[config.mk]
export PLATFORM = ihp-sg13g2
export DESIGN_NAME = scale_arb_mux
export DESIGN_NICKNAME = d
export VERILOG_FILES = /design/src/rtl/scale_arb_mux.sv
export SDC_FILE = /design/constraint.sdc
export NUM_CORES = 1
export LEC_CHECK = 0
export ABC_AREA = 1
export BUFFER_PORTS_ARGS = -buffer_cell sg13g2_buf_2
export CAP_MARGIN = 40
export CORE_AREA = 24 24 87 90
export CTS_BUF_LIST = sg13g2_buf_4 sg13g2_buf_8
export CTS_CLUSTER_SIZE = 6
export DETAILED_ROUTE_END_ITERATION = 12
export DIE_AREA = 0 0 111 114
export GPL_TIMING_DRIVEN = 0
export PLACE_DENSITY = 0.46
export SYNTH_ARGS = -nofsm -noshare
export SYNTH_HDL_FRONTEND = slang
export SYNTH_SLANG_ARGS = --single-unit
[constraint.sdc]
create_clock -name clk -period 1.2 [get_ports clk]
set_input_delay 0.24 -clock clk [delete_from_list [all_inputs] [get_ports clk]]
set_output_delay 0.24 -clock clk [all_outputs]
set_load 0.01 [all_outputs]
[src/rtl/scale_arb_mux.sv]
// Chans-to-1 valid/ready multiplexer with a registered output stage, selecting by explicit sel or round-robin.
// Optional even-parity output out_par is enabled by defining SCALE_ARB_MUX_PARITY_EN.
module scale_arb_mux #(
    parameter int unsigned  Size  = 1,
    parameter int unsigned  Chans = 4,
    localparam int unsigned SelW  = $clog2(Chans)
) (
    input  logic                  clk,
    input  logic                  rst_n,
    input  logic [Chans*Size-1:0] in_data,
    input  logic [Chans-1:0]      in_valid,
    output logic [Chans-1:0]      in_ready,
    input  logic                  mode,
    input  logic [SelW-1:0]       sel,
    output logic [Size-1:0]       out_data,
    output logic                  out_valid,
    input  logic                  out_ready,
    output logic [SelW-1:0]       out_chan
`ifdef SCALE_ARB_MUX_PARITY_EN
    ,
    output logic                  out_par
`endif
);

    logic              out_valid_q, out_valid_d;
    logic [Size-1:0]   out_data_q, out_data_d;
    logic [SelW-1:0]   out_chan_q, out_chan_d;
    logic [SelW-1:0]   rr_ptr_q, rr_ptr_d;

    logic              load_en_c;
    logic              grant_vld_c;
    logic [SelW-1:0]   grant_c;
    logic              xfer_c;
    logic [Size-1:0]   grant_data_c;
    int unsigned       dist_c;
    int unsigned       best_dist_c;

    assign load_en_c = !out_valid_q || out_ready;

    // Grant: explicit sel match, or the valid channel closest after rr_ptr in wrap order
    always_comb begin
        grant_vld_c = 1'b0;
        grant_c     = '0;
        dist_c      = 0;
        best_dist_c = Chans;
        for (int unsigned i = 0; i < Chans; i++) begin
            if (!mode) begin
                if (sel == SelW'(i) && in_valid[i]) begin
                    grant_vld_c = 1'b1;
                    grant_c     = SelW'(i);
                end
            end else begin
                dist_c = (i + Chans - 1 - 32'(rr_ptr_q)) % Chans;
                if (in_valid[i] && dist_c < best_dist_c) begin
                    best_dist_c = dist_c;
                    grant_vld_c = 1'b1;
                    grant_c     = SelW'(i);
                end
            end
        end
    end

    always_comb begin
        grant_data_c = '0;
        for (int unsigned i = 0; i < Chans; i++) begin
            if (grant_c == SelW'(i)) begin
                grant_data_c = in_data[i*Size +: Size];
            end
        end
    end

    assign xfer_c = grant_vld_c && load_en_c;

    // Ready is forced low while reset is asserted so no producer sees a handshake
    always_comb begin
        in_ready = '0;
        for (int unsigned i = 0; i < Chans; i++) begin
            in_ready[i] = rst_n && xfer_c && (grant_c == SelW'(i));
        end
    end

    always_comb begin
        out_valid_d = out_valid_q;
        out_data_d  = out_data_q;
        out_chan_d  = out_chan_q;
        rr_ptr_d    = rr_ptr_q;
        if (xfer_c) begin
            out_valid_d = 1'b1;
            out_data_d  = grant_data_c;
            out_chan_d  = grant_c;
            if (mode) begin
                rr_ptr_d = grant_c;
            end
        end else if (out_ready) begin
            out_valid_d = 1'b0;
        end
    end

    always_ff @(posedge clk or negedge rst_n) begin
        if (!rst_n) begin
            out_valid_q <= 1'b0;
            out_data_q  <= '0;
            out_chan_q  <= '0;
            rr_ptr_q    <= SelW'(Chans - 1);
        end else begin
            out_valid_q <= out_valid_d;
            out_data_q  <= out_data_d;
            out_chan_q  <= out_chan_d;
            rr_ptr_q    <= rr_ptr_d;
        end
    end

    assign out_valid = out_valid_q;
    assign out_data  = out_data_q;
    assign out_chan  = out_chan_q;

`ifdef SCALE_ARB_MUX_PARITY_EN
    logic out_par_q, out_par_d;

    assign out_par_d = ^out_data_d;

    always_ff @(posedge clk or negedge rst_n) begin
        if (!rst_n) begin
            out_par_q <= 1'b0;
        end else begin
            out_par_q <= out_par_d;
        end
    end

    assign out_par = out_par_q;
`endif

endmodule

==> results.json, run 1 <==
{
  "whs_ps": 291,
  "antenna_found_initial": 0,
  "fp-row-count": 16,
  "critPathArrivalTime_ps": 1340,
  "numCtsBuffers": 3,
  "cp_data_required_time_ps": 960,
  "ys_ff_latch": 6,
  "final.setup.tns_ps": -2490,
  "syn_to_final_growth_pct": 53.0,
  "maxCapViolCount": 0,
  "viasPerCell": 4.94,
  "yosysSeqAreaShare_pct": 30.7,
  "mostFrequentLayoutCell": "buf_2",
  "diodes": 0,
  "fin_skew_ps": 2.33,
  "setup_slack_ps": -384,
  "clk_pin_slew_ps": 30,
  "hp-class": "reg -> reg",
  "overflow": 0,
  "fin_nets": 145,
  "fin_cells": 129,
  "p_int_mw": 0.596,
  "wirelength_um": 2460,
  "crit_path_start_kind": "flop",
  "ir_drop_mv": 4.28,
  "ioPinCount": 22,
  "grt_max_degree": 8,
  "grt_pass1_wl_um": 3970,
  "p_sw_share_pct": 27.1,
  "initial_core_util_pct": 25.2,
  "dr_wl_metal4_um": 7,
  "clock_sinks": 6,
  "worst-setup-path-type": "reg -> out",
  "failed_checks": "setup timing",
  "syn_inst": 80,
  "power_frac_seq_pct": 44.8,
  "via_count": 637,
  "die_x_um": 111,
  "htreeDepth": 1,
  "dp.cells": 101,
  "setup_viol": 10,
  "dp_hpwl_um": 1880,
  "ant_nets": 0,
  "wl_per_cell_um": 19.1,
  "p_comb_share_pct": 38.7,
  "die_h_um": 114,
  "finalHoldViolations": 0,
  "coreArea_um2": 3800,
  "nWellTaps": 0,
  "synth.distinct_cells": 20,
  "drtIter0Drc": 31,
  "syn_nets": 94,
  "first_pass_iters": 4,
  "io_buffer_count": 21,
  "relSlewSlack_pct": 92.4,
  "grt_pass1_vias": 699,
  "end_kind": "output pin",
  "p_sw_mw": 0.221,
  "root_buffer": "buf_4",
  "final_util_pct": 38.5,
  "pwr-share-clk_pct": 16.5,
  "post-route-drc-count": 0,
  "pwr_density_cell_nw_per_um2": 557,
  "syn_area_per_cell_um2": 12.0,
  "rsz0062_at_grt": "true",
  "pre_cts_ws_ps": -443,
  "cts_buffer_depth": 2,
  "regArea_um2": 298,
  "die_area_um2": 12700,
  "critPathMaxFanout": 4,
  "synthesis.area_um2": 958,
  "gp_congestion": 0.512,
  "yosysWarnings": 1,
  "hold_buffers": 0,
  "slew_viol_final": 0,
  "status": "finished with violations",
  "cts_tree": "built",
  "layout_common_cells": "buf_2 (24), buf_1 (20), nand2_2 (13)",
  "drv_fanout": 0,
  "fin_crit_sh_pct": 132,
  "clock_latency_ps": 160,
  "wl_metal2_um": 1550,
  "wl_metal3_um": 899,
  "min_period_ps": 1580,
  "leakage_nw": 151,
  "track_usage_pct": 2.80,
  "multiInputGateArea_um2": 622,
  "fmax_mhz": 631,
  "tightest_slew_ps": 190,
  "drive_gt1_share_pct": 45.0,
  "fillers": 268
}
power groups by stage:
| stage | logic (mW) | clock network (mW) | registers [mW] |
|---|---|---|---|
| after global routing | 0.354 | 0.147 | 0.372 |
| after global placement | 0.232 | 0 | 0.368 |
| after floorplan | 0.146 | 0 | 0.369 |
| final | 0.316 | 0.135 | 0.366 |
| after detailed placement | 0.233 | 0 | 0.368 |
| after CTS | 0.280 | 0.137 | 0.369 |
critical path, stage by stage (launching register included):
cell and delay [ps]:
dfrbpq_2 210, nand2_2 70, buf_1 80, nand2_1 60, nand3_1 80, nand3_1 60, nand2_2 50, nand2_2 30
nand2_2 50, nand2_2 40, buf_1 70, buf_2 90, nand2_2 70, nor3_1 120, buf_2 120
state kept, by name (all words and copies together) (netlist names):
name and cells:
out_valid 1, out_chan 2, out_data 1, rr_ptr_q 2
cell families (layout without fill, tap and decap cells):
logic type / after synthesis / after routing / share of synthesized area (%)
buffers and inverters: 12 / 61 / 8.33
multiplexers: 1 / 1 / 2.08
flip-flops: 6 / 6 / 30.7
AO/OA/AOI/OAI: 7 / 7 / 7.58
AND/OR/NAND/NOR: 54 / 54 / 51.3
per-stage QoR:
step	power, mW	area (µm²)
2_1_floorplan	0.515	976
3_3_place_gp	0.600	1170
3_5_place_dp	0.601	1170
4_1_cts	0.787	1390
5_1_grt	0.873	1470
6_report	0.817	1470
final timing paths:
kind | startpoint | end | slack (ps) | depth (start not counted)
min in group asynchronous | rst_n | out_chan[1] | 320 | 1
setup reg to reg | rr_ptr_q[1] | out_chan[0] | -210 | 15
max in group asynchronous | rst_n | out_chan[0] | 860 | 1
setup / recovery | rr_ptr_q[1] | in_ready[1] | -380 | 14
hold reg to reg | out_chan[1] | out_chan[1] | 290 | 2
hold / removal | out_chan[1] | out_chan[1] | 290 | 2
Yosys cell counts (all sizes together):
master  instances  area share (%)
nand2b          5             5.9
nor2            7             5.7
o21ai           2             1.9
nor3            7             6.6
a21oi           4             4.4
nor2b           1            0.95
inv            12             8.3
dfrbpq          6              31
nand3           8             7.6
a21o            1             1.3
and3            2             2.7
nand4           2             2.3
nand2          22              20
mux2            1             2.1
layout make-up:
| type | count | area share (%) |
|---|---|---|
| Multi-Input combinational cell | 62 | 42.5 |
| Timing Repair Buffer | 46 | 28.0 |
| Sequential cell | 6 | 20.3 |
| Inverter | 12 | 6.31 |
| Clock buffer | 3 | 2.97 |
routing by layer:
metal	global-route usage, %	up-vias	part of all wire, %
Metal1	-	364	-
Metal2	8.18	271	63
Metal3	3.67	2	37
Metal4	0	0	0.28
Metal5	0	-	0
timing repair:
action,in CTS,in global routing
endpoints found under the setup margin,10,10
pin swaps,5,1
gates resized for setup,6,10
setup buffers,27,6
Power figures use the tool's default switching activity.
==> run 2: changes to the inputs <==
- REMOVE_ABC_BUFFERS: not set -> 1
- clock period: 1.2 -> 1.4 ns (I/O delays scaled with it)
==> results.json, run 2 (synthesized netlist as in run 1, its figures left out) <==
{
  "worst-setup-path-type": "in -> out",
  "root_buffer": "buf_4",
  "track_usage_pct": 2.77,
  "drive_gt1_share_pct": 43.7,
  "fin_cells": 126,
  "cp_data_required_time_ps": 1120,
  "critPathCapture": "in_ready[1]",
  "coreArea_um2": 3800,
  "die_h_um": 114,
  "pre_cts_ws_ps": -305,
  "tightest_slew_ps": 140,
  "antenna_found_initial": 0,
  "leakage_nw": 152,
  "clock_latency_ps": 160,
  "wirelength_um": 2480,
  "initial_core_util_pct": 25.2,
  "dp_hpwl_um": 1870,
  "clock_sinks": 6,
  "overflow": 0,
  "p_comb_share_pct": 37.0,
  "r2r_start": "rr_ptr_q[0]",
  "viasPerCell": 4.90,
  "end_kind": "output pin",
  "hold_start": "out_chan[1]",
  "relSlewSlack_pct": 94.4,
  "grt_pass1_wl_um": 3880,
  "fin_crit_sh_pct": 118,
  "drtIter0Drc": 29,
  "rr_endpoint": "rr_ptr_q[0]",
  "whs_ps": 287,
  "p_sw_mw": 0.189,
  "crit_path_start_kind": "input port",
  "min_period_ps": 1650,
  "grt_max_degree": 8,
  "rsz0062_at_grt": "true",
  "p_sw_share_pct": 27.5,
  "wl_metal2_um": 1590,
  "dr_wl_metal4_um": 4,
  "status": "finished with violations",
  "maxCapViolCount": 0,
  "via_count": 617,
  "diodes": 0,
  "syn_to_final_growth_pct": 48.5,
  "fin_nets": 142,
  "ir_drop_mv": 6.06,
  "dp.cells": 101,
  "fmax_mhz": 605,
  "reg2regPathDepth": 16,
  "wl_per_cell_um": 19.7,
  "layout_common_cells": "buf_2 (20), buf_1 (20), nand2_2 (13)",
  "fp-row-count": 16,
  "pwr_density_cell_nw_per_um2": 482,
  "p_int_mw": 0.497,
  "gp_congestion": 0.501,
  "clk_pin_slew_ps": 30,
  "htreeDepth": 1,
  "cts_buffer_depth": 2,
  "setup_slack_ps": -253,
  "power_frac_seq_pct": 46.0,
  "cts_tree": "built",
  "ant_nets": 0,
  "failed_checks": "setup timing",
  "pwr-share-clk_pct": 17.0,
  "critPathArrivalTime_ps": 1370,
  "io_buffer_count": 21,
  "die_area_um2": 12700,
  "fin_skew_ps": 1.56,
  "nWellTaps": 0,
  "whs_path_depth": 2,
  "ioPinCount": 22,
  "wl_metal3_um": 889,
  "setup_viol": 7,
  "rrSetupSlack_ps": -30,
  "numCtsBuffers": 3,
  "critPathMaxFanout": 6,
  "hp-class": "reg -> reg",
  "slew_viol_final": 0,
  "grt_pass1_vias": 642,
  "drv_fanout": 0,
  "finalHoldViolations": 0,
  "first_pass_iters": 4,
  "die_x_um": 111,
  "post-route-drc-count": 0,
  "startpoint": "mode"
}
==> run 2: cell types whose count changed in the layout (fill, tap and decap cells not counted), sizes merged <==
cell  previous run  this run
buf             49        46
==> run 2: worst min path at each step <==
| stage | end | slack [ps] |
|---|---|---|
| after floorplan | out_chan[1] | 290 |
| after global placement | out_chan[1] | 280 |
| after detailed placement | out_chan[1] | 280 |
| after CTS | out_chan[1] | 290 |
| after global routing | out_chan[1] | 310 |
| final | out_chan[1] | 290 |
==> run 2: per-layer routing <==
metal	track usage, %	vias up	part of all wire (%)
Metal2	7.98	254	64
Metal3	3.69	2	36
Metal5	0	-	0
Metal4	0	0	0.16
Metal1	-	361	-
==> run 2: timing repair <==
item | 4_1_cts | 5_1_grt
gates resized for setup | 6 | 10
pin swaps | 5 | 6
endpoints found under the hold margin | 0 | 0
hold buffers | 0 | 0
setup buffers | 16 | 11
endpoints found under the setup margin | 4 | 10
==> run 2: final cells by class <==
type / count / area [µm²]
Clock buffer: 3 / 43.5
Fill cell: 273 / 2380
Multi-Input combinational cell: 62 / 631
Sequential cell: 6 / 298
Timing Repair Buffer: 43 / 370
Inverter: 12 / 79.8
==> run 2: power groups by stage <==
stage	clock network, mW	logic, mW	registers [mW]
2_1_floorplan	0	0.123	0.315
3_3_place_gp	0	0.196	0.315
3_5_place_dp	0	0.196	0.315
4_1_cts	0.119	0.223	0.317
5_1_grt	0.126	0.285	0.321
6_report	0.117	0.254	0.316
==> run 2: metrics by stage <==
stage	instance area (µm²)	TNS [ps]	total power [mW]	util, %
floorplan	958	-29.2	0.438	-
global placement	1150	-1560	0.510	30.2
detailed placement	1150	-1550	0.511	30.2
CTS	1330	-1420	0.659	35.0
global route	1420	-2240	0.731	37.4
finish	1420	-1010	0.686	37.4
==> run 2: worst max-delay path, cell delays in order <==
cell,delay (ps)
buf_4,90
nand2_2,50
inv_2,40
nand2_2,60
buf_1,70
nand3_1,50
nand3_1,100
nand2_2,50
nand2_2,50
nand2_2,40
nand2_2,50
nand3_1,60
nand3_1,110
buf_4,110
nor3_2,60
buf_2,100
==> run 3: changes to the inputs <==
- SKIP_CTS_REPAIR_TIMING: not set -> 1
- SKIP_LAST_GASP: not set -> 1
==> results.json, run 3 (synthesized netlist as in run 1, its figures left out) <==
{
  "syn_to_final_growth_pct": 44.1,
  "drive_gt1_share_pct": 44.6,
  "status": "finished with violations",
  "hold_start": "out_chan[1]",
  "track_usage_pct": 2.52,
  "die_x_um": 111,
  "r2r_start": "rr_ptr_q[0]",
  "maxCapViolCount": 0,
  "clock_latency_ps": 160,
  "fmax_mhz": 608,
  "rsz0062_at_grt": "true",
  "final_util_pct": 36.3,
  "grt_pass1_wl_um": 3540,
  "reg2regPathDepth": 15,
  "critPathArrivalTime_ps": 1370,
  "min_period_ps": 1650,
  "fin_nets": 137,
  "fillers": 274,
  "post-route-drc-count": 0,
  "hp-class": "reg -> reg",
  "mostFrequentLayoutCell": "buf_2",
  "grt_max_degree": 8,
  "gp_congestion": 0.501,
  "whs_path_depth": 2,
  "rrSetupSlack_ps": 70,
  "first_pass_iters": 4,
  "setup_viol": 4,
  "drtIter0Drc": 14,
  "cp_data_required_time_ps": 1120,
  "grt_pass1_vias": 578,
  "fin_skew_ps": 2.57,
  "diodes": 0,
  "hold_end": "out_chan[1]",
  "p_total_mw": 0.675,
  "wirelength_um": 2370,
  "overflow": 0,
  "die_area_um2": 12700,
  "fin_crit_sh_pct": 118,
  "failed_checks": "setup timing",
  "pre_cts_ws_ps": -305,
  "dpl_cell_area_um2": 1150,
  "viasPerCell": 4.96,
  "layout_common_cells": "buf_2 (19), buf_1 (16), nand2_2 (14)",
  "leakage_nw": 155,
  "initial_core_util_pct": 25.2,
  "cts_buffer_depth": 2,
  "ioPinCount": 22,
  "root_buffer": "buf_4",
  "ant_nets": 0,
  "tightest_slew_ps": 211,
  "wl_per_cell_um": 19.6,
  "finalHoldViolations": 0,
  "critPathMaxFanout": 5,
  "end_kind": "output pin",
  "coreArea_um2": 3800,
  "numCtsBuffers": 3,
  "stdcell_area_um2": 1380,
  "io_buffer_count": 21,
  "clock_sinks": 6,
  "nWellTaps": 0,
  "pwr_density_cell_nw_per_um2": 489,
  "dp_hpwl_um": 1870,
  "htreeDepth": 1,
  "ir_drop_mv": 5.61,
  "relSlewSlack_pct": 91.6,
  "via_count": 600,
  "antenna_found_initial": 0,
  "cts_tree": "built",
  "fp-row-count": 16,
  "rr_endpoint": "out_chan[1]",
  "die_h_um": 114,
  "worst-setup-path-type": "reg -> out",
  "drv_fanout": 0,
  "slew_viol_final": 0,
  "crit_path_start_kind": "flop",
  "setup_slack_ps": -245,
  "clk_pin_slew_ps": 30
}
[run 3: report_power, final]
group / internal (mW) / total, mW / switching, mW
sequential: 0.292 / 0.315 / 0.0228
clock: 0.0779 / 0.117 / 0.0388
combinational: 0.121 / 0.243 / 0.122
total: 0.491 / 0.675 / 0.184
[run 3: worst max-delay path by stage]
stage                        to   startpoint
detailed placement  in_ready[1]         mode
CTS                 in_ready[1]  rr_ptr_q[0]
floorplan           in_ready[0]  in_valid[0]
finish              in_ready[1]  rr_ptr_q[0]
global route        in_ready[1]  rr_ptr_q[0]
global placement    in_ready[2]         mode
[run 3: critical path: stages (launching register included)]
cell,delay (ps)
dfrbpq_2,210
nand2_2,70
nand2_2,50
nand3_1,90
nand2_1,50
nand3_1,90
nand2_2,40
nand2_2,50
nand2_2,40
nand2_2,50
nand3_1,70
nand3_1,120
buf_4,110
nor3_2,60
buf_2,100
[run 3: layout make-up]
type	instances	area, µm²	area share (%)
repair buffers	38	332	24.0
flip-flops and latches	6	298	21.6
multi-input cells	62	626	45.3
inverters	12	81.6	5.91
clock buffers	3	43.5	3.15
[run 3: layer usage]
metal	wire, µm	part of all wire (%)	GRT usage (%)
Metal2	1480	62	7.06
Metal3	881	37	3.52
Metal4	9	0.38	0
Metal5	0	0	0
[run 3: stage by stage]
stage	std cells	hold slack (ps)	setup TNS [ps]
final	121	287	-893
after global routing	121	318	-1720
after floorplan	80	294	-29.2
after global placement	101	282	-1560
after detailed placement	101	283	-1550
after CTS	104	294	-1320
